Note: the PDK is modified. The flow below ran on IHP SG13G2 with a modified .lib file, in which the cells' delays, pin capacitances and power were randomly rescaled. The results are therefore not those of the original IHP SG13G2. The other PDK files (.lef, .gds, wire RC) are unchanged.

## config.mk

```make
export PLATFORM = ihp-sg13g2
export DESIGN_NAME = mem_access_unit
export DESIGN_NICKNAME = d
export VERILOG_FILES = /design/src/rtl/mem_access_unit.sv
export SDC_FILE = /design/constraint.sdc
export NUM_CORES = 1
export LEC_CHECK = 0
export ABC_AREA = 0
export BUFFER_PORTS_ARGS = -buffer_cell sg13g2_buf_2
export CAP_MARGIN = 20
export CORE_MARGIN = 30
export CORE_UTILIZATION = 35
export DETAILED_ROUTE_END_ITERATION = 6
export GPL_ROUTABILITY_DRIVEN = 1
export GPL_TIMING_DRIVEN = 0
export HOLD_SLACK_MARGIN = 0.08
export LIB_FILES = /design/modified/sg13g2_stdcell_typ_1p20V_25C.lib
export PLACE_DENSITY_LB_ADDON = 0.05
export SYNTH_ARGS = -nofsm -noshare
export SYNTH_HDL_FRONTEND = slang
export SYNTH_SLANG_ARGS = --single-unit
```

## constraint.sdc

```tcl
create_clock -name clk -period 1.2 [get_ports clk]
set_input_delay 0.06 -clock clk [delete_from_list [all_inputs] [get_ports clk]]
set_output_delay 0.06 -clock clk [all_outputs]
set_load 0.02 [all_outputs]
```

## src/rtl/mem_access_unit.sv

```systemverilog
// Load/store unit between the MEM stage and a word-wide synchronous-read data RAM.
// Sub-word stores are read-modify-write; misaligned or illegal requests are
// answered with an error and never touch the RAM.
module mem_access_unit #(
  parameter int unsigned ADDR_WIDTH = 5,
  parameter int unsigned DATA_WIDTH = 32
) (
  input  logic                  clk,
  input  logic                  rst,
  input  logic                  req_valid,
  output logic                  req_ready,
  input  logic                  req_write,
  input  logic [1:0]            req_size,
  input  logic                  req_unsigned,
  input  logic [31:0]           req_addr,
  input  logic [31:0]           req_wdata,
  output logic                  resp_valid,
  output logic                  resp_error,
  output logic [31:0]           resp_data,
  output logic                  ram_mem_write,
  output logic [ADDR_WIDTH-1:0] ram_addr,
  output logic [DATA_WIDTH-1:0] ram_write_data,
  input  logic [DATA_WIDTH-1:0] ram_read_data
);

  localparam logic [1:0] SIZE_BYTE = 2'b00;
  localparam logic [1:0] SIZE_HALF = 2'b01;
  localparam logic [1:0] SIZE_WORD = 2'b10;

  typedef enum logic [2:0] {IDLE, RD_ISSUE, RD_CAPTURE, WR, RESP} state_t;

  typedef struct packed {
    logic        write;
    logic [1:0]  size;
    logic        is_unsigned;
    logic [1:0]  offset;
    logic [31:0] wdata;
  } req_t;

  state_t state_q, state_d;
  req_t   req_q;

  logic        accept_c;
  logic        misaligned_c;
  logic [4:0]  lane_shift_c;
  logic [7:0]  rd_byte_c;
  logic [15:0] rd_half_c;
  logic [31:0] load_ext_c;
  logic [31:0] merged_c;

  // Address bits above the word index wrap and are intentionally ignored.
  logic unused_addr_bits;
  assign unused_addr_bits = ^req_addr[31:ADDR_WIDTH+2];

  // Handshake and write strobe are gated with reset so nothing leaks while rst is high.
  assign req_ready     = (state_q == IDLE) && !rst;
  assign ram_mem_write = (state_q == WR) && !rst;
  assign accept_c      = req_valid && req_ready;

  // Misaligned halfword/word or illegal size.
  always_comb begin
    misaligned_c = 1'b0;
    case (req_size)
      SIZE_BYTE: misaligned_c = 1'b0;
      SIZE_HALF: misaligned_c = req_addr[0];
      SIZE_WORD: misaligned_c = (req_addr[1:0] != 2'b00);
      default:   misaligned_c = 1'b1;
    endcase
  end

  // Lane extraction with sign/zero extension, and sub-word merge for RMW stores.
  always_comb begin
    lane_shift_c = {req_q.offset, 3'b000};
    rd_byte_c    = ram_read_data[lane_shift_c +: 8];
    rd_half_c    = req_q.offset[1] ? ram_read_data[31:16] : ram_read_data[15:0];
    load_ext_c   = ram_read_data;
    merged_c     = ram_read_data;
    case (req_q.size)
      SIZE_BYTE: begin
        load_ext_c = req_q.is_unsigned ? {24'd0, rd_byte_c} : {{24{rd_byte_c[7]}}, rd_byte_c};
        merged_c[lane_shift_c +: 8] = req_q.wdata[7:0];
      end
      SIZE_HALF: begin
        load_ext_c = req_q.is_unsigned ? {16'd0, rd_half_c} : {{16{rd_half_c[15]}}, rd_half_c};
        if (req_q.offset[1]) merged_c[31:16] = req_q.wdata[15:0];
        else                 merged_c[15:0]  = req_q.wdata[15:0];
      end
      default: begin
        load_ext_c = ram_read_data;
        merged_c   = ram_read_data;
      end
    endcase
  end

  // State register.
  always_ff @(posedge clk) begin
    if (rst) state_q <= IDLE;
    else     state_q <= state_d;
  end

  // Next-state logic.
  always_comb begin
    state_d = state_q;
    case (state_q)
      IDLE: begin
        if (accept_c) begin
          if (misaligned_c)                             state_d = RESP;
          else if (req_write && req_size == SIZE_WORD)  state_d = WR;
          else                                          state_d = RD_ISSUE;
        end
      end
      RD_ISSUE:   state_d = RD_CAPTURE;
      RD_CAPTURE: state_d = req_q.write ? WR : RESP;
      WR:         state_d = RESP;
      RESP:       state_d = IDLE;
      default:    state_d = IDLE;
    endcase
  end

  // Request capture, RAM address/data and response registers.
  always_ff @(posedge clk) begin
    if (rst) begin
      req_q          <= '0;
      ram_addr       <= '0;
      ram_write_data <= '0;
      resp_valid     <= 1'b0;
      resp_error     <= 1'b0;
      resp_data      <= '0;
    end else begin
      resp_valid <= (state_d == RESP);
      resp_error <= 1'b0;
      if (accept_c) begin
        req_q    <= '{write: req_write, size: req_size, is_unsigned: req_unsigned,
                      offset: req_addr[1:0], wdata: req_wdata};
        ram_addr <= req_addr[ADDR_WIDTH+1:2];
        if (misaligned_c)
          resp_error <= 1'b1;
        else if (req_write && req_size == SIZE_WORD)
          ram_write_data <= DATA_WIDTH'(req_wdata);
      end
      if (state_q == RD_CAPTURE) begin
        if (req_q.write) ram_write_data <= DATA_WIDTH'(merged_c);
        else             resp_data      <= load_ext_c;
      end
    end
  end

endmodule
```

## ihp-sg13g2_excerpts/config.mk

```make
# Excerpt of ihp-sg13g2/config.mk
# The design's config.mk overrides what is set with ?=.
export DONT_USE_CELLS += \
sg13g2_lgcp_1 \
sg13g2_sighold \
sg13g2_slgcp_1 \
sg13g2_dfrbp_2
export CORE_MARGIN ?= 17.5
export PLACE_DENSITY ?= 0.65
export MIN_ROUTING_LAYER    ?= Metal2
export MAX_ROUTING_LAYER    ?= Metal5
```

## ihp-sg13g2_excerpts/tech.lef

```lef
# Excerpt of ihp-sg13g2/lef/sg13g2_tech.lef
LAYER Metal1
  TYPE ROUTING ;
  DIRECTION HORIZONTAL ;
  PITCH 0.42 ;
  WIDTH 0.16 ;
END Metal1
LAYER Metal2
  TYPE ROUTING ;
  DIRECTION VERTICAL ;
  PITCH 0.48 ;
  WIDTH 0.20 ;
END Metal2
LAYER Metal3
  TYPE ROUTING ;
  DIRECTION HORIZONTAL ;
  PITCH 0.42 ;
  WIDTH 0.20 ;
END Metal3
LAYER Metal4
  TYPE ROUTING ;
  DIRECTION VERTICAL ;
  PITCH 0.48 ;
  WIDTH 0.20 ;
END Metal4
LAYER Metal5
  TYPE ROUTING ;
  DIRECTION HORIZONTAL ;
  PITCH 0.42 ;
  WIDTH 0.20 ;
END Metal5
# Excerpt of ihp-sg13g2/lef/sg13g2_stdcell.lef
SITE CoreSite
  CLASS CORE ;
  SIZE 0.48 BY 3.78 ;
END CoreSite
```

## ihp-sg13g2_excerpts/setRC.tcl

```tcl
# Excerpt of ihp-sg13g2/setRC.tcl
# Resistance in kohm and capacitance in pF, per um of wire. Final timing uses extracted values instead.
set_layer_rc -layer Metal2 -resistance 2.53519E-03 -capacitance 1.69121E-04
set_layer_rc -layer Metal3 -resistance 1.54329E-03 -capacitance 1.82832E-04
set_layer_rc -layer Metal4 -resistance 6.31424E-04 -capacitance 1.66454E-04
set_layer_rc -layer Metal5 -resistance 6.84051E-04 -capacitance 8.57431E-05
set_wire_rc -signal -resistance 2.07259E-03 -capacitance 1.73072E-04
set_wire_rc -clock -resistance 2.48603E-03 -capacitance 1.44812E-04
```

## ihp-sg13g2_excerpts/modified/cells.lib

```liberty
/* Modified .lib (not the original IHP SG13G2 values) */
/* Excerpt of the modified library that the flow read. Cells: for some kinds of gate, the type with
   the most instances after synthesis (run 1). Some cells of the worst setup path after synthesis
   (run 1) are included. Delay tables are given for some arcs of that path, cut to the rows and
   columns near its slews and loads. Where several tables fit an arc's edges, the slowest sets its
   delay; tables that set no delay on this path are left out. The other tables are samples, cut to
   their first index points. Other cells, attributes and tables are omitted. */
/* /design/modified/sg13g2_stdcell_typ_1p20V_25C.lib (modified) */
library (sg13g2_stdcell_typ_1p20V_25C) {
  delay_model : table_lookup;
  capacitive_load_unit (1,pf);
  leakage_power_unit : "1pW";
  time_unit : "1ns";
  voltage_unit : "1V";
  nom_voltage : 1.2;
  power_lut_template (POWER_7x7ds1) {
    variable_1 : input_transition_time;
    variable_2 : total_output_net_capacitance;
  }
  lu_table_template (TIMING_DELAY_7x7ds1) {
    variable_1 : input_net_transition;
    variable_2 : total_output_net_capacitance;
  }
  power_lut_template (passive_POWER_7x1ds1) {
    variable_1 : input_transition_time;
  }
  cell (sg13g2_a21oi_1) {
    area : 9.072;
    cell_leakage_power : 154.544;
    pin (Y) {
      direction : "output";
      function : "!((A1*A2)+B1)";
      max_capacitance : 0.3;
      internal_power () {
        related_pin : "B1";
        rise_power (POWER_7x7ds1) {
          index_1 ("0.0186, 0.0966");
          index_2 ("0.001, 0.0234, 0.039");
          values ( \
            "0.00425523, 0.00510423, 0.00502591", \
            "0.00414244, 0.00463202, 0.00472315" \
          );
        }
      }
    }
    pin (A1) {
      direction : "input";
      capacitance : 0.00250155;
    }
    pin (A2) {
      direction : "input";
      capacitance : 0.00253108;
    }
    pin (B1) {
      direction : "input";
      capacitance : 0.00238898;
    }
  }
  cell (sg13g2_a21oi_2) {
    area : 14.5152;
    pin (Y) {
      direction : "output";
      function : "!((A1*A2)+B1)";
      max_capacitance : 0.6;
      timing () {
        related_pin : "B1";
        timing_sense : negative_unate;
        timing_type : combinational;
        when : "(A1 * !A2)";
        cell_rise (TIMING_DELAY_7x7ds1) {
          index_1 ("0.0186, 0.0966");
          index_2 ("0.001, 0.0468");
          values ( \
            "0.0349733, 0.154162", \
            "0.0574672, 0.184818" \
          );
        }
      }
    }
    pin (A1) {
      direction : "input";
      capacitance : 0.00482482;
    }
    pin (A2) {
      direction : "input";
      capacitance : 0.00504663;
    }
    pin (B1) {
      direction : "input";
      capacitance : 0.00468129;
    }
  }
  cell (sg13g2_and3_1) {
    area : 12.7008;
    cell_leakage_power : 224.393;
    pin (X) {
      direction : "output";
      function : "(A*B*C)";
      max_capacitance : 0.3;
      timing () {
        related_pin : "B";
        timing_sense : positive_unate;
        timing_type : combinational;
        cell_fall (TIMING_DELAY_7x7ds1) {
          index_1 ("0.0186, 0.0966, 0.174");
          index_2 ("0.001, 0.0234");
          values ( \
            "0.0787892, 0.14796", \
            "0.122998, 0.193426", \
            "0.152116, 0.224591" \
          );
        }
      }
    }
    pin (A) {
      direction : "input";
      capacitance : 0.00230751;
    }
    pin (B) {
      direction : "input";
      capacitance : 0.00228811;
    }
    pin (C) {
      direction : "input";
      capacitance : 0.00229546;
    }
  }
  cell (sg13g2_buf_1) {
    area : 7.2576;
    cell_leakage_power : 151.134;
    pin (X) {
      direction : "output";
      function : "A";
      max_capacitance : 0.3;
    }
    pin (A) {
      direction : "input";
      capacitance : 0.00208232;
    }
  }
  cell (sg13g2_buf_16) {
    area : 45.36;
    pin (X) {
      direction : "output";
      function : "A";
      max_capacitance : 4.8;
      timing () {
        related_pin : "A";
        timing_sense : positive_unate;
        timing_type : combinational;
        cell_fall (TIMING_DELAY_7x7ds1) {
          index_1 ("0.0186, 0.0966, 0.174");
          index_2 ("0.001, 0.3744, 0.624");
          values ( \
            "0.0486046, 0.0997612, 0.12729", \
            "0.0771209, 0.129274, 0.156735", \
            "0.0960544, 0.14978, 0.177333" \
          );
        }
      }
    }
    pin (A) {
      direction : "input";
      capacitance : 0.0156859;
    }
  }
  cell (sg13g2_dfrbpq_1) {
    area : 48.9888;
    cell_leakage_power : 536.042;
    pin (Q) {
      direction : "output";
      function : "IQ";
      max_capacitance : 0.3;
      timing () {
        related_pin : "CLK";
        timing_sense : non_unate;
        timing_type : rising_edge;
        cell_fall (TIMING_DELAY_7x7ds1) {
          index_1 ("0.0186, 0.0966");
          index_2 ("0.0234, 0.039");
          values ( \
            "0.215392, 0.251043", \
            "0.254259, 0.290051" \
          );
        }
      }
    }
    pin (CLK) {
      direction : "input";
      capacitance : 0.00188338;
      internal_power () {
        rise_power (passive_POWER_7x1ds1) {
          index_1 ("0.0186, 0.0966");
          values ( \
            "0.0160179, 0.0154577" \
          );
        }
      }
    }
    pin (D) {
      direction : "input";
      capacitance : 0.000965342;
    }
    pin (RESET_B) {
      direction : "input";
      capacitance : 0.00345893;
    }
    ff (IQ,IQN) {
      clear : "RESET_B'";
      clocked_on : "CLK";
      next_state : "D";
    }
  }
  cell (sg13g2_inv_1) {
    area : 5.4432;
    cell_leakage_power : 71.1936;
    pin (Y) {
      direction : "output";
      function : "!(A)";
      max_capacitance : 0.3;
      timing () {
        related_pin : "A";
        timing_sense : negative_unate;
        timing_type : combinational;
        cell_rise (TIMING_DELAY_7x7ds1) {
          index_1 ("0.0186, 0.0966");
          index_2 ("0.001, 0.0234, 0.039");
          values ( \
            "0.0275567, 0.113762, 0.171704", \
            "0.0533768, 0.170688, 0.230938" \
          );
        }
      }
    }
    pin (A) {
      direction : "input";
      capacitance : 0.00220794;
    }
  }
  cell (sg13g2_mux2_1) {
    area : 18.144;
    cell_leakage_power : 238.949;
    pin (X) {
      direction : "output";
      function : "(!S*A0)+(S*A1)";
      max_capacitance : 0.3;
      timing () {
        related_pin : "A0";
        timing_sense : positive_unate;
        timing_type : combinational;
        cell_rise (TIMING_DELAY_7x7ds1) {
          index_1 ("0.0186, 0.0966");
          index_2 ("0.001, 0.0234, 0.039");
          values ( \
            "0.0668757, 0.126655, 0.16423", \
            "0.0969375, 0.156998, 0.194655" \
          );
        }
      }
    }
    pin (A0) {
      direction : "input";
      capacitance : 0.00278055;
    }
    pin (A1) {
      direction : "input";
      capacitance : 0.00288461;
    }
    pin (S) {
      direction : "input";
      capacitance : 0.00505031;
    }
  }
  cell (sg13g2_nand2_1) {
    area : 7.2576;
    cell_leakage_power : 95.0574;
    pin (Y) {
      direction : "output";
      function : "!(A*B)";
      max_capacitance : 0.3;
      timing () {
        related_pin : "A";
        timing_sense : negative_unate;
        timing_type : combinational;
        cell_rise (TIMING_DELAY_7x7ds1) {
          index_1 ("0.0186, 0.0966");
          index_2 ("0.001, 0.0234");
          values ( \
            "0.0168113, 0.0642766", \
            "0.0323421, 0.0958396" \
          );
        }
      }
      internal_power () {
        related_pin : "B";
        rise_power (POWER_7x7ds1) {
          index_1 ("0.0186, 0.0966");
          index_2 ("0.001, 0.0234");
          values ( \
            "0.00272377, 0.00292979", \
            "0.00251076, 0.00273971" \
          );
        }
      }
    }
    pin (A) {
      direction : "input";
      capacitance : 0.00190471;
    }
    pin (B) {
      direction : "input";
      capacitance : 0.00196556;
    }
  }
  cell (sg13g2_nor2_1) {
    area : 7.2576;
    cell_leakage_power : 73.8019;
    pin (Y) {
      direction : "output";
      function : "!(A+B)";
      max_capacitance : 0.3;
      timing () {
        related_pin : "A";
        timing_sense : negative_unate;
        timing_type : combinational;
        cell_rise (TIMING_DELAY_7x7ds1) {
          index_1 ("0.0186, 0.0966");
          index_2 ("0.001, 0.0234, 0.039");
          values ( \
            "0.0482401, 0.198855, 0.3021", \
            "0.0754522, 0.234646, 0.338239" \
          );
        }
      }
    }
    pin (A) {
      direction : "input";
      capacitance : 0.00270621;
    }
    pin (B) {
      direction : "input";
      capacitance : 0.00259796;
    }
  }
  cell (sg13g2_o21ai_1) {
    area : 9.072;
    cell_leakage_power : 145.636;
    pin (Y) {
      direction : "output";
      function : "!((A1+A2)*B1)";
      max_capacitance : 0.3;
      timing () {
        related_pin : "A2";
        timing_sense : negative_unate;
        timing_type : combinational;
        cell_fall (TIMING_DELAY_7x7ds1) {
          index_1 ("0.0186, 0.0966");
          index_2 ("0.001, 0.0234");
          values ( \
            "0.033424, 0.113622", \
            "0.0531808, 0.14343" \
          );
        }
      }
    }
    pin (A1) {
      direction : "input";
      capacitance : 0.0032704;
    }
    pin (A2) {
      direction : "input";
      capacitance : 0.00324038;
    }
    pin (B1) {
      direction : "input";
      capacitance : 0.00311334;
    }
  }
  cell (sg13g2_or4_1) {
    area : 14.5152;
    cell_leakage_power : 210.985;
    pin (X) {
      direction : "output";
      function : "(A+B+C+D)";
      max_capacitance : 0.3;
      timing () {
        related_pin : "D";
        timing_sense : positive_unate;
        timing_type : combinational;
        cell_fall (TIMING_DELAY_7x7ds1) {
          index_1 ("0.0186, 0.0966");
          index_2 ("0.001, 0.0234");
          values ( \
            "0.170268, 0.275201", \
            "0.201557, 0.306919" \
          );
        }
      }
    }
    pin (A) {
      direction : "input";
      capacitance : 0.00186325;
    }
    pin (B) {
      direction : "input";
      capacitance : 0.00179795;
    }
    pin (C) {
      direction : "input";
      capacitance : 0.00177436;
    }
    pin (D) {
      direction : "input";
      capacitance : 0.00171525;
    }
  }
  cell (sg13g2_tiehi) {
    area : 7.2576;
    cell_leakage_power : 78.3892;
    pin (L_HI) {
      direction : "output";
      function : "1";
    }
  }
}
```

The following results are with the modified .lib, not the original.
After elaboration in Yosys (flattened, before gate mapping)
Index checks and enable logic that the tools add are counted.
{"block": "totals", "inputBits": 103, "out_inout_bits": 73, "register_bits": 96, "elab_cells": 55}
{"block": "op_classes", "reduce_logical": 11, "bitwise_logic": 2, "eq_ne": 7, "n_mux": 20, "shifts": 3, "addsub": 1}
{"operator": "$mux 32", "count": 7}
{"operator": "$pmux 32 s2", "count": 2}
{"operator": "$mux 16", "count": 3}
{"operator": "$bwmux 32", "count": 1}
{"operator": "$shift 8x7->32 const A", "count": 1}
{"operator": "$shiftx 32x6->8", "count": 1}
{"operator": "$shiftx 8x7->32", "count": 1}
{"operator": "$pmux 3 s4", "count": 1}
{"operator": "$mux 3", "count": 3}
{"operator": "$neg 5->7", "count": 1}
{"operator": "$eq 3x2->1 const B", "count": 2}
{"operator": "$eq 2x1->1 const B", "count": 2}
{"operator": "$logic_and 1x1->1", "count": 4}
{"operator": "$logic_not 2->1", "count": 2}
{"operator": "$eq 3x1->1 const B", "count": 1}
{"operator": "$eq 3x3->1 const B", "count": 1}
{"operator": "$logic_not 3->1", "count": 1}
{"operator": "$pmux 1 s3", "count": 1}
{"operator": "$eq 2x2->1 const B", "count": 1}
{"operator": "$mux 2", "count": 1}
{"operator": "$not 1->1", "count": 2}
{"operator": "$reduce_and 2->1", "count": 1}
{"operator": "$reduce_bool 2->1", "count": 1}
{"operator": "$reduce_or 2->1", "count": 1}
{"operator": "2 further kinds", "count": 2}

Depth between registers and ports, before layout
Gate-level depths: netlist (run 1).
{"block": "logic_depth", "depth_word": 7, "depth_mapped": 9, "mapped_depth_nobuf": 6}

Worst setup path after synthesis (run 1)
Ideal clock, no wire load.
{"block": "synth_timing", "kind": "flip-flop to flip-flop", "start": "reg state_q[2]", "end": "reg ram_write_data[26]", "slack_ps": 52, "stages_incl_launch_ff": 9, "arrival_ps": 1023, "required_ps": 1075, "period_less_slack_ps": 1148, "n_path_buf": 3, "setup_time_ps": 125, "path_cell_list": "dfrbpq_1 or4_1 buf_4 or4_1 buf_4 buf_16 and3_1 a21oi_2 o21ai_1"}
{"block": "synth_via", "elab_chain_cells": 6, "elab_cells_between_ends": 7, "classes_between": "eq/ne (1); mux (3); reduce/logical (3)"}
{"element": "from (decl)", "line_no": "40", "text": "state_t state_q, state_d;"}
{"element": "from (signal assigned)", "line_no": "98", "text": "else state_q <= state_d;"}
{"element": "$logic_not 3->1", "line_no": "56", "text": "assign req_ready = (state_q == IDLE) && !rst;"}
{"element": "$logic_and 1x1->1", "line_no": "56"}
{"element": "$logic_and 1x1->1", "line_no": "58", "text": "assign accept_c = req_valid && req_ready;"}
{"element": "$mux 32", "line_no": "132", "text": "if (accept_c) begin"}
{"element": "$mux 32", "line_no": "142", "text": "if (req_q.write) ram_write_data <= DATA_WIDTH'(merged_c);"}
{"element": "$mux 32 *", "line_no": "141", "text": "if (state_q == RD_CAPTURE) begin"}
{"element": "to (signal assigned)", "line_no": "139", "text": "ram_write_data <= DATA_WIDTH'(req_wdata);"}
{"element": "to (signal assigned)", "line_no": "142"}
{"element": "to (decl)", "line_no": "22", "text": "output logic [DATA_WIDTH-1:0] ram_write_data,"}
Every way passes the cells marked *; elsewhere a longest branch is shown, timed or not.
A chain may end at the register's enable or synchronous reset.

Worst setup path after layout (run 1)
{"block": "layout_timing", "start": "reg state_q[1]", "end": "reg ram_write_data[27]"}
Same word-level chain as after synthesis.

Use of the excerpt's cells after synthesis (run 1)
{"cell_type": "nand2_1", "count": 96, "total_area_um2": 696.7}
{"cell_type": "dfrbpq_1", "count": 95, "total_area_um2": 4653.9}
{"cell_type": "a21oi_1", "count": 59, "total_area_um2": 535.2}
{"cell_type": "o21ai_1", "count": 55, "total_area_um2": 499.0}
{"cell_type": "buf_1", "count": 53, "total_area_um2": 384.7}
{"cell_type": "inv_1", "count": 42, "total_area_um2": 228.6}
{"cell_type": "nor2_1", "count": 29, "total_area_um2": 210.5}
{"cell_type": "mux2_1", "count": 25, "total_area_um2": 453.6}
{"cell_type": "and3_1", "count": 8, "total_area_um2": 101.6}
{"cell_type": "a21oi_2", "count": 6, "total_area_um2": 87.1}
{"cell_type": "or4_1", "count": 2, "total_area_um2": 29.0}
{"cell_type": "buf_16", "count": 1, "total_area_um2": 45.4}
{"cell_type": "tiehi", "count": 1, "total_area_um2": 7.3}
{"cell_type": "types not in the excerpt (20)", "count": 196, "total_area_um2": 2379.5}
{"cell_type": "all cells", "count": 668, "total_area_um2": 10312.0}

Slew, load and delay along the worst setup path after synthesis (run 1)
Ideal clock, no wire load.
{"block": "synth_path_start", "kind": "flip-flop to flip-flop", "launch_clock_arrival_ns": 0.0000}
{"cell_type": "dfrbpq_1", "pins": "CLK -> Q", "edge_in_out": "rise -> fall", "input_slew_ns": 0.0000, "load_cap_pF": 0.0273, "cell_delay_ns": 0.2150}
{"cell_type": "or4_1", "pins": "D -> X", "edge_in_out": "fall -> fall", "input_slew_ns": 0.0930, "load_cap_pF": 0.0033, "cell_delay_ns": 0.2107}
{"cell_type": "buf_4", "pins": "A -> X", "edge_in_out": "fall -> fall", "input_slew_ns": 0.0520, "load_cap_pF": 0.0116, "cell_delay_ns": 0.0661}
{"cell_type": "or4_1", "pins": "B -> X", "edge_in_out": "fall -> fall", "input_slew_ns": 0.0194, "load_cap_pF": 0.0033, "cell_delay_ns": 0.2304}
{"cell_type": "buf_4", "pins": "A -> X", "edge_in_out": "fall -> fall", "input_slew_ns": 0.0520, "load_cap_pF": 0.0254, "cell_delay_ns": 0.0735}
{"cell_type": "buf_16", "pins": "A -> X", "edge_in_out": "fall -> fall", "input_slew_ns": 0.0270, "load_cap_pF": 0.0276, "cell_delay_ns": 0.0553}
{"cell_type": "and3_1", "pins": "B -> X", "edge_in_out": "fall -> fall", "input_slew_ns": 0.0165, "load_cap_pF": 0.0046, "cell_delay_ns": 0.0886}
{"cell_type": "a21oi_2", "pins": "B1 -> Y", "edge_in_out": "fall -> rise", "input_slew_ns": 0.0333, "load_cap_pF": 0.0034, "cell_delay_ns": 0.0456}
{"cell_type": "o21ai_1", "pins": "A2 -> Y", "edge_in_out": "rise -> fall", "input_slew_ns": 0.0372, "load_cap_pF": 0.0010, "cell_delay_ns": 0.0380}
{"block": "synth_path_end", "arrival_ns": 1.0233, "required_ns": 1.0749, "slack_ns": 0.0516}

The following results are with the modified .lib, not the original.
==> results_dict.tcl, run 1 <==
set metrics [dict create \
    status "finished with violations" \
    violations "max-fanout violations, negative setup slack" \
    period_share_pct 104.2 \
    crit_buf_inv 4 \
    crit_chain "or4_1 -> buf_4 -> or4_1 -> buf_8 -> buf_16 -> buf_16 -> and3_1 -> a21oi_2 -> o21ai_1" \
    p_int_mw 9.733 \
    insertedDiodeCount 0 \
    drtIter0Drc 318 \
    grt_setup_unrepaired "true" \
    ant_nets 0 \
    wl_metal4_um 1114 \
    clockBufferDepth 2 \
    tightest_slew_ps 236.6 \
    grt_util_all_layers_pct 8.543 \
    core_area_um2 29150 \
    p_per_area_nw_per_um2 728.4 \
    via_count 6161 \
    antenna_found_initial 0 \
    whs_ps 96.47 \
    slew_viol_final 0 \
    p_comb_share_pct 10.2 \
    swShare_pct 11.91 \
    yosys_warnings 1 \
    wl_per_cell_um 32.99 \
    io_buffers 148 \
    drc 0 \
    fin_area_um2 15170 \
    clock-root-buffer "buf_8" \
    cts.sinks 95 \
    end_kind "flop" \
    viasPerCell 5.801 \
    cp_max_fo 8 \
    dp_cells 964 \
    fin_ws_ps -50.09 \
    hold_viol_final 0 \
    wl_metal2_um 17470 \
    row_count 45 \
    seq_power_share_pct 58.2 \
    ys_top_cells_by_area "dfrbpq_1 45%, nand2_1 6.8%, a21oi_1 5.2%" \
    period_minus_slack_ps 1250 \
    area_delta_synth_final_pct 47.10 \
    die_w_um 231.7 \
    drv_cap 0 \
    vdd_drop_max_mv 12.86 \
    die_h_um 231.7 \
    crit_slowest_cell "or4_1" \
    min_path_type "in2reg" \
    max_freq_mhz 799.9 \
    grt-ovfl-total 0 \
    start_kind "flop" \
    grt_first_pass_wirelength_um 50490 \
    nets 1166 \
    htreeDepth 4 \
    routed-wl-metal3_um 16450 \
    ys_seq_area_share_pct 45.13 \
    synth-seq-cells 95 \
    finalPower_mw 11.05 \
    clk_latency_ps 220 \
    yosysTopAreaCellShare_pct 45.13 \
    ioPinCount 176 \
    utilization_pct 52.04 \
    finalWirelength_um 35040 \
    p_leak_nw 1295 \
    start_util_pct 35.38 \
    final_cell_mix "169 x buf_2, 95 x tiehi, 94 x nand2_1" \
    clkPwrFrac_pct 31.6 \
    cts_tree "built" \
    cpLargestDelayFamily "simple AND/OR/NAND/NOR gates" \
    finalClockSkew_ps 11.05 \
    grt_max_degree 17 \
    synthDistinctLibCells 33 \
    clk_pin_slew_ps 20 \
    fillers 1705 \
    setup-violations-final 13 \
    syn_avg_cell_area_um2 15.44 \
    syn_area_um2 10310 \
    crit_arrival_ps 1340 \
    slowest_delay_ps 240 \
    drive_gt1_share_pct 23.63 \
    cts_made_buffers 17 \
    layout_commonest_cell "buf_2" \
    cp.required_ps 1290 \
    synth_top_area_cell "dfrbpq_1" \
    fanout_violations 1 \
    synth_flop_cell "dfrbpq_1" \
    grt_pass1_vias 6443 \
    drt_first_pass_iters 5 \
    maxSlewHeadroom_pct 90.56 \
    switchingPower_mw 1.316 \
    netlist_instances 668 \
    placed_area_um2 12730 \
    gp_congestion 0.5517 \
    die_area_um2 53660 \
    instances_no_fill 1062 \
    hpwl_um 28670 \
    path_class "reg2reg" \
    nWellTaps 0 \
]
==> worst register-to-register path, delay by kind of cell (launching register included) <==
family,cells,stage delay [ps]
and+or+nand+nor,3,570
buffers and inverters,4,270
DFF,1,180
AOI/OAI and AO/OA,2,90
==> power by group through the flow <==
stage          sequential, mW  clock (mW)  combinational (mW)
2_1_floorplan            6.47           0               0.481
3_3_place_gp             6.46           0               0.826
3_5_place_dp             6.47           0               0.877
4_1_cts                  6.43        3.56                1.07
5_1_grt                  6.43        3.68                1.21
6_report                 6.43        3.49                1.13
==> stage by stage <==
step | setup slack [ps] | setup TNS (ps)
floorplan | 51.55 | 0
global placement | -114.1 | -2314
detailed placement | -230.6 | -8182
CTS | -54.85 | -423.7
global route | -107.4 | -1525
finish | -50.09 | -412.6
==> path summary, 6_finish.rpt <==
check	depth (start not counted)	start	end	slack (ps)
max	9	state_q[1]	ram_write_data[27]	-50
min	3	ram_read_data[11]	ram_write_data[11]	100
max reg2reg	9	state_q[1]	ram_write_data[27]	-50
min reg2reg	2	ram_addr[2]	ram_addr[2]	270
==> Yosys cell counts, types with 2 or more instances <==
library cell / n
nand2_1: 96
dfrbpq_1: 95
a21oi_1: 59
o21ai_1: 55
buf_1: 53
inv_1: 42
a221oi_1: 36
nor2_1: 29
a22oi_1: 27
mux2_1: 25
nand2b_1: 25
nor3_1: 20
nor2b_1: 17
nor3_2: 15
nand3b_1: 14
nand4_1: 9
and3_1: 8
a21oi_2: 6
buf_2: 6
nand3_1: 6
a21o_1: 4
buf_8: 4
buf_4: 3
mux4_1: 2
nor4_1: 2
nor4_2: 2
or4_1: 2
==> cell type report <==
cell class | instances | area (um^2) | share of cell area, %
Buffer | 65 | 673.1 | 4.437
Clock buffer | 18 | 756.6 | 4.987
Inverter | 42 | 234.1 | 1.543
Multi-Input combinational cell | 463 | 4843 | 31.92
Sequential cell | 95 | 4658 | 30.70
Tie cell | 95 | 689.5 | 4.545
Timing Repair Buffer | 284 | 3317 | 21.86
==> per-layer routing <==
| layer | track usage, % | part of all wire, % | vias up |
|---|---|---|---|
| Metal4 | 0.2011 | 3.2 | 0 |
| Metal3 | 14.51 | 47 | 157 |
| Metal2 | 20.04 | 50 | 2881 |
| Metal1 | - | - | 3123 |
| Metal5 | 0 | 0 | - |
==> repair_timing <==
item                                   in CTS  in global routing
endpoints found under the hold margin      83                  3
resized for setup                          34                 46
gates cloned                                0                  0
setup buffers                               4                  6
pin swaps                                  18                 14
hold buffers                               69                  3
setup endpoints to repair                  73                 61
==> flip-flops by register name (all words and copies together) (netlist names) <==
signal,flops
ram_write_data,32
resp_data,32
req_q,20
ram_addr,5
state_q,3
lane_shift_c,2
resp_error,1
==> cells by family after synthesis <==
kind of cell	share of synthesized area (%)
simple gates	22.13
flops	45.13
compound gates	19.27
other cells	0.07038
buf+inv	8.252
mux	5.138
Power figures use the tool's default switching activity.
==> inputs of run 2 (changes only) <==
--- a/config.mk
+++ b/config.mk
@@ -16,6 +16,7 @@
 export HOLD_SLACK_MARGIN = 0.08
 export LIB_FILES = /design/modified/sg13g2_stdcell_typ_1p20V_25C.lib
 export PLACE_DENSITY_LB_ADDON = 0.05
+export SETUP_SLACK_MARGIN = 0.05
 export SYNTH_ARGS = -nofsm -noshare
 export SYNTH_HDL_FRONTEND = slang
 export SYNTH_SLANG_ARGS = --single-unit
The following results are with the modified .lib, not the original.
==> results_dict.tcl, run 2 (synthesized netlist as in run 1, its figures left out) <==
set metrics [dict create \
    grt-ovfl-total 0 \
    maxSlewHeadroom_pct 91.31 \
    cp.required_ps 1290 \
    vdd_drop_max_mv 11.34 \
    grt_max_degree 17 \
    clock-root-buffer "buf_8" \
    tightest_slew_ps 217.9 \
    utilization_pct 52.82 \
    die_w_um 231.7 \
    setup-tns-final_ps -626.1 \
    setup-violations-final 14 \
    grt_pass1_vias 6444 \
    nWellTaps 0 \
    viasPerCell 5.804 \
    htreeDepth 4 \
    p_per_area_nw_per_um2 719.9 \
    min_path_type "in2reg" \
    instances_no_fill 1073 \
    die_h_um 231.7 \
    layout_commonest_cell "buf_2" \
    cp_max_fo 8 \
    row_count 45 \
    ioPinCount 176 \
    hpwl_um 28670 \
    antenna_found_initial 0 \
    nets 1177 \
    clockBufferDepth 2 \
    area_delta_synth_final_pct 49.30 \
    final_cell_mix "175 x buf_2, 95 x tiehi, 94 x nand2_1" \
    fin_area_um2 15400 \
    grt_first_pass_wirelength_um 50590 \
    finalClockSkew_ps 10.98 \
    path_class "reg2reg" \
    ant_nets 0 \
    clk_latency_ps 220 \
    drc 0 \
    p_leak_nw 1280 \
    drt_first_pass_iters 4 \
    end_kind "flop" \
    fin_ws_ps -60.65 \
    dp_cells 964 \
    fanout_violations 1 \
    finalPower_mw 11.08 \
    start_kind "flop" \
    placed_area_um2 12730 \
    crit_arrival_ps 1350 \
    slew_viol_final 0 \
    die_area_um2 53660 \
    period_share_pct 105.1 \
    period_minus_slack_ps 1261 \
    cts.sinks 95 \
    insertedDiodeCount 0 \
    wl_per_cell_um 32.90 \
    drtIter0Drc 297 \
    clk_pin_slew_ps 20 \
    hold_viol_final 0 \
    whs_ps 84.38 \
    grt_util_all_layers_pct 8.558 \
    dp_worst_setup_slack_ps -230.6 \
    core_area_um2 29150 \
    io_buffers 148 \
    max_freq_mhz 793.2 \
    finalWirelength_um 35310 \
    gp_congestion 0.5517 \
    via_count 6228 \
    drive_gt1_share_pct 25.54 \
    grt_setup_unrepaired "true" \
    drv_cap 0 \
    start_util_pct 35.38 \
    status "finished with violations" \
    cts_made_buffers 17 \
    reg_top3 "ram_write_data (32), resp_data (32), req_q (20)" \
    violations "max-fanout violations, negative setup slack" \
    cts_tree "built" \
]
run 2: cell count changes in the layout (fill, tap and decap cells not counted), sizes merged:
cell	delta
buf	+11
run 2: worst max-delay path, stage by stage (launching register included):
cell	delay, ps
dfrbpq_2	180
or4_1	250
buf_4	70
or4_1	240
buf_8	90
buf_16	50
buf_16	50
and3_1	90
a21oi_2	50
o21ai_1	40
run 2: path summary, 6_finish.rpt:
path                  from  slack [ps]                 end  cells after the start
min reg2reg    ram_addr[2]         270         ram_addr[2]                      2
max reg2reg     state_q[1]         -60  ram_write_data[27]                      9
max             state_q[1]         -60  ram_write_data[27]                      9
min          req_wdata[18]          80  ram_write_data[18]                      3
run 2: report_power, final:
part	total, mW	switching (mW)	internal [mW]
Combinational	1.16	0.471	0.687
Sequential	6.43	0.0401	6.39
Clock	3.50	0.815	2.68
Total	11.1	1.33	9.76
run 2: per-layer routing:
layer / vias up / wire length (um) / global-route usage, %
Metal1: 3145 / - / -
Metal4: 8 / 901 / 0.1931
Metal5: - / 36 / 0
Metal2: 2933 / 17870 / 20.11
Metal3: 142 / 16500 / 14.51
run 2: layout make-up:
class	count	area, um^2
clock buffer	18	756.6
buffer	66	684.0
sequential	95	4658
timing repair buffer	294	3460
inverter	42	235.9
fill	1693	13750
multi-input combinational	463	4913
tie	95	689.5
run 2: repair_timing:
item,4_1_cts,5_1_grt
gates resized for setup,56,55
hold buffers,69,3
pin swaps,25,21
hold endpoints to repair,83,3
setup buffers,5,15
endpoints found under the setup margin,75,75
==> inputs of run 3 (changes only) <==
--- a/config.mk
+++ b/config.mk
@@ -5,7 +5,7 @@
 export SDC_FILE = /design/constraint.sdc
 export NUM_CORES = 1
 export LEC_CHECK = 0
-export ABC_AREA = 0
+export ABC_AREA = 1
 export BUFFER_PORTS_ARGS = -buffer_cell sg13g2_buf_2
 export CAP_MARGIN = 20
 export CORE_MARGIN = 30
The following results are with the modified .lib, not the original.
==> results_dict.tcl, run 3 <==
set metrics [dict create \
    fanout_violations 1 \
    register_area_um2 4658 \
    start_util_pct 35.67 \
    finalWirelength_um 36170 \
    cp_max_fo 8 \
    hold_viol_final 0 \
    seq_power_share_pct 57.3 \
    grt_first_pass_wirelength_um 51310 \
    grt_setup_unrepaired "true" \
    crit_arrival_ps 1180 \
    crit_buf_inv 7 \
    p_per_area_nw_per_um2 717.6 \
    crit_slowest_cell "dfrbpq_2" \
    period_minus_slack_ps 1087 \
    whs_ps 99.58 \
    htreeDepth 4 \
    ys_seq_area_share_pct 42.48 \
    drv_cap 0 \
    finalClockSkew_ps 4.419 \
    viasPerCell 5.383 \
    swShare_pct 13.29 \
    dp_worst_setup_slack_ps -127.0 \
    clock-root-buffer "buf_8" \
    nWellTaps 0 \
    p_leak_nw 1357 \
    reg2reg_to "resp_data[15]" \
    grt-ovfl-total 0 \
    drive_gt1_share_pct 24.09 \
    core_area_um2 30710 \
    multi_input_area_um2 5035 \
    finalPower_mw 11.34 \
    cp.depth 11 \
    die_w_um 236.9 \
    path_class "reg2reg" \
    synth_top_area_cell "dfrbpq_1" \
    grt_util_all_layers_pct 8.454 \
    switchingPower_mw 1.508 \
    ff2ff_path_depth 11 \
    yosysMostFrequentCell "nand2_1" \
    cts_made_buffers 17 \
    insertedDiodeCount 0 \
    ys_top_cells_by_area "dfrbpq_1 42%, nand2_1 11%, nand3_1 8.9%" \
    violations "max-fanout violations" \
    ioPinCount 176 \
    grt_pass1_vias 6975 \
    syn_area_um2 10960 \
    cpLargestDelayFamily "buffers and inverters" \
    cp-startpoint "state_q[0]" \
    start_kind "flop" \
    netlist_instances 840 \
    instances_no_fill 1233 \
    nets 1337 \
    tightest_slew_ps 170.7 \
    final_cell_mix "182 x buf_2, 155 x nand2_1, 108 x nand3_1" \
    wl_per_cell_um 29.34 \
    yosysTopAreaCellShare_pct 42.48 \
    maxSlewHeadroom_pct 93.19 \
    cp.required_ps 1290 \
    max_freq_mhz 919.6 \
    drt_first_pass_iters 4 \
    rr_startpoint "state_q[0]" \
    antenna_found_initial 0 \
    fillers 1884 \
    p_comb_share_pct 11.3 \
    setup-violations-final 0 \
    area_delta_synth_final_pct 44.27 \
    slowest_delay_ps 190 \
    drtIter0Drc 297 \
    layout_commonest_cell "buf_2" \
    crit_end "resp_data[15]" \
    io_buffers 149 \
    synthDistinctLibCells 23 \
    synth_common_cells "169 x nand2_1, 110 x inv_1, 108 x nand3_1" \
    setup-tns-final_ps 0 \
    status "finished with violations" \
    cts.sinks 95 \
    grt_max_degree 17 \
    synth_flop_cell "dfrbpq_1" \
    reg_top3 "ram_write_data (32), resp_data (32), req_q (20)" \
    r2r_slack_ps 110 \
    p_int_mw 9.833 \
    row_count 46 \
    syn_avg_cell_area_um2 13.04 \
    yosys_warnings 1 \
    clk_latency_ps 220 \
    clk_pin_slew_ps 20 \
    period_share_pct 90.62 \
    hpwl_um 29840 \
    dp_cells 1139 \
    gp_congestion 0.5375 \
    drc 0 \
    end_kind "flop" \
    vdd_drop_max_mv 25.61 \
    crit_chain "nor2_2 -> buf_1 -> buf_1 -> nand3_1 -> buf_4 -> inv_8 -> buf_2 -> buf_4 -> nand3_1 -> inv_1 -> a21oi_1" \
    cts_tree "built" \
    die_h_um 236.9 \
    min_path_type "in2reg" \
    slew_viol_final 0 \
    fin_ws_ps 112.5 \
    synth-seq-cells 95 \
    via_count 6637 \
    die_area_um2 56130 \
    ant_nets 0 \
    clkPwrFrac_pct 31.4 \
    clockBufferDepth 2 \
]
==> run 3: changes by cell type after synthesis, moves of 27 or more <==
cell | previous run | this run
nand3_1 | 6 | 108
nand2_1 | 96 | 169
inv_1 | 42 | 110
a221oi_1 | 36 | 0
buf_1 | 53 | 25
nand2b_1 | 25 | 52
==> run 3: worst min-delay path by stage <==
stage | startpoint | endpoint | slack [ps] | cells past startpoint
finish | ram_read_data[1] | resp_data[1] | 100 | 5
detailed placement | req_addr[2] | ram_addr[0] | 240 | 4
global route | ram_read_data[3] | resp_data[3] | 110 | 3
global placement | req_addr[2] | ram_addr[0] | 240 | 4
CTS | ram_read_data[1] | resp_data[1] | 90 | 5
floorplan | ram_read_data[28] | resp_data[12] | 180 | 2
==> run 3: layout make-up <==
type / count / share of cell area (%)
multi-input cells: 558 / 31.86
flip-flops and latches: 95 / 29.47
repair buffers: 281 / 20.10
inverters: 125 / 4.994
clock buffers: 18 / 4.787
plain buffers: 61 / 4.431
tie cells: 95 / 4.362
==> run 3: stage by stage <==
step,area [um^2],utilization [%]
finish,15810,51.46
global route,15810,51.46
CTS,15230,49.59
detailed placement,13400,43.61
global placement,12990,42.29
floorplan,11640,-
==> run 3: power groups by stage <==
stage	clock, mW	combinational, mW	sequential, mW
after floorplan	0	0.549	6.55
after global placement	0	0.960	6.53
after detailed placement	0	1.02	6.53
after CTS	3.63	1.20	6.49
after global routing	3.74	1.39	6.50
final	3.56	1.28	6.50
==> run 3: metal layers <==
metal   vias up  share of wire [%]  routed length [um]  global-route usage [%]
Metal2     2993                 48               17500                   19.12
Metal3      149                 48               17380                   14.88
Metal5        -               0.17                  60                       0
Metal4        8                3.4                1230                  0.2440
Metal1     3487                  -                   -                       -
==> run 3: cell families (layout without fill, tap and decap cells) <==
logic type | count (synthesis) | after routing | synth area share, %
AOI/OAI and AO/OA | 162 | 162 | 13.68
buffers and inverters | 186 | 485 | 12.47
DFF | 95 | 95 | 42.48
other | 1 | 95 | 0.06625
and+or+nand+nor | 396 | 396 | 31.30
==> run 3: timing repair <==
item / 4_1_cts / 5_1_grt
pin swaps: 4 / 17
gates resized for setup: 29 / 91
cloned: 0 / 0
hold buffers: 59 / 0
setup endpoints to repair: 51 / 87
setup buffers: 5 / 12
endpoints found under the hold margin: 61 / 0
==> run 3: tightest hold or removal path: cells and delay by family <==
family | cells | cell delay (ps)
AND/OR/NAND/NOR | 3 | 110
buffers and inverters | 2 | 70
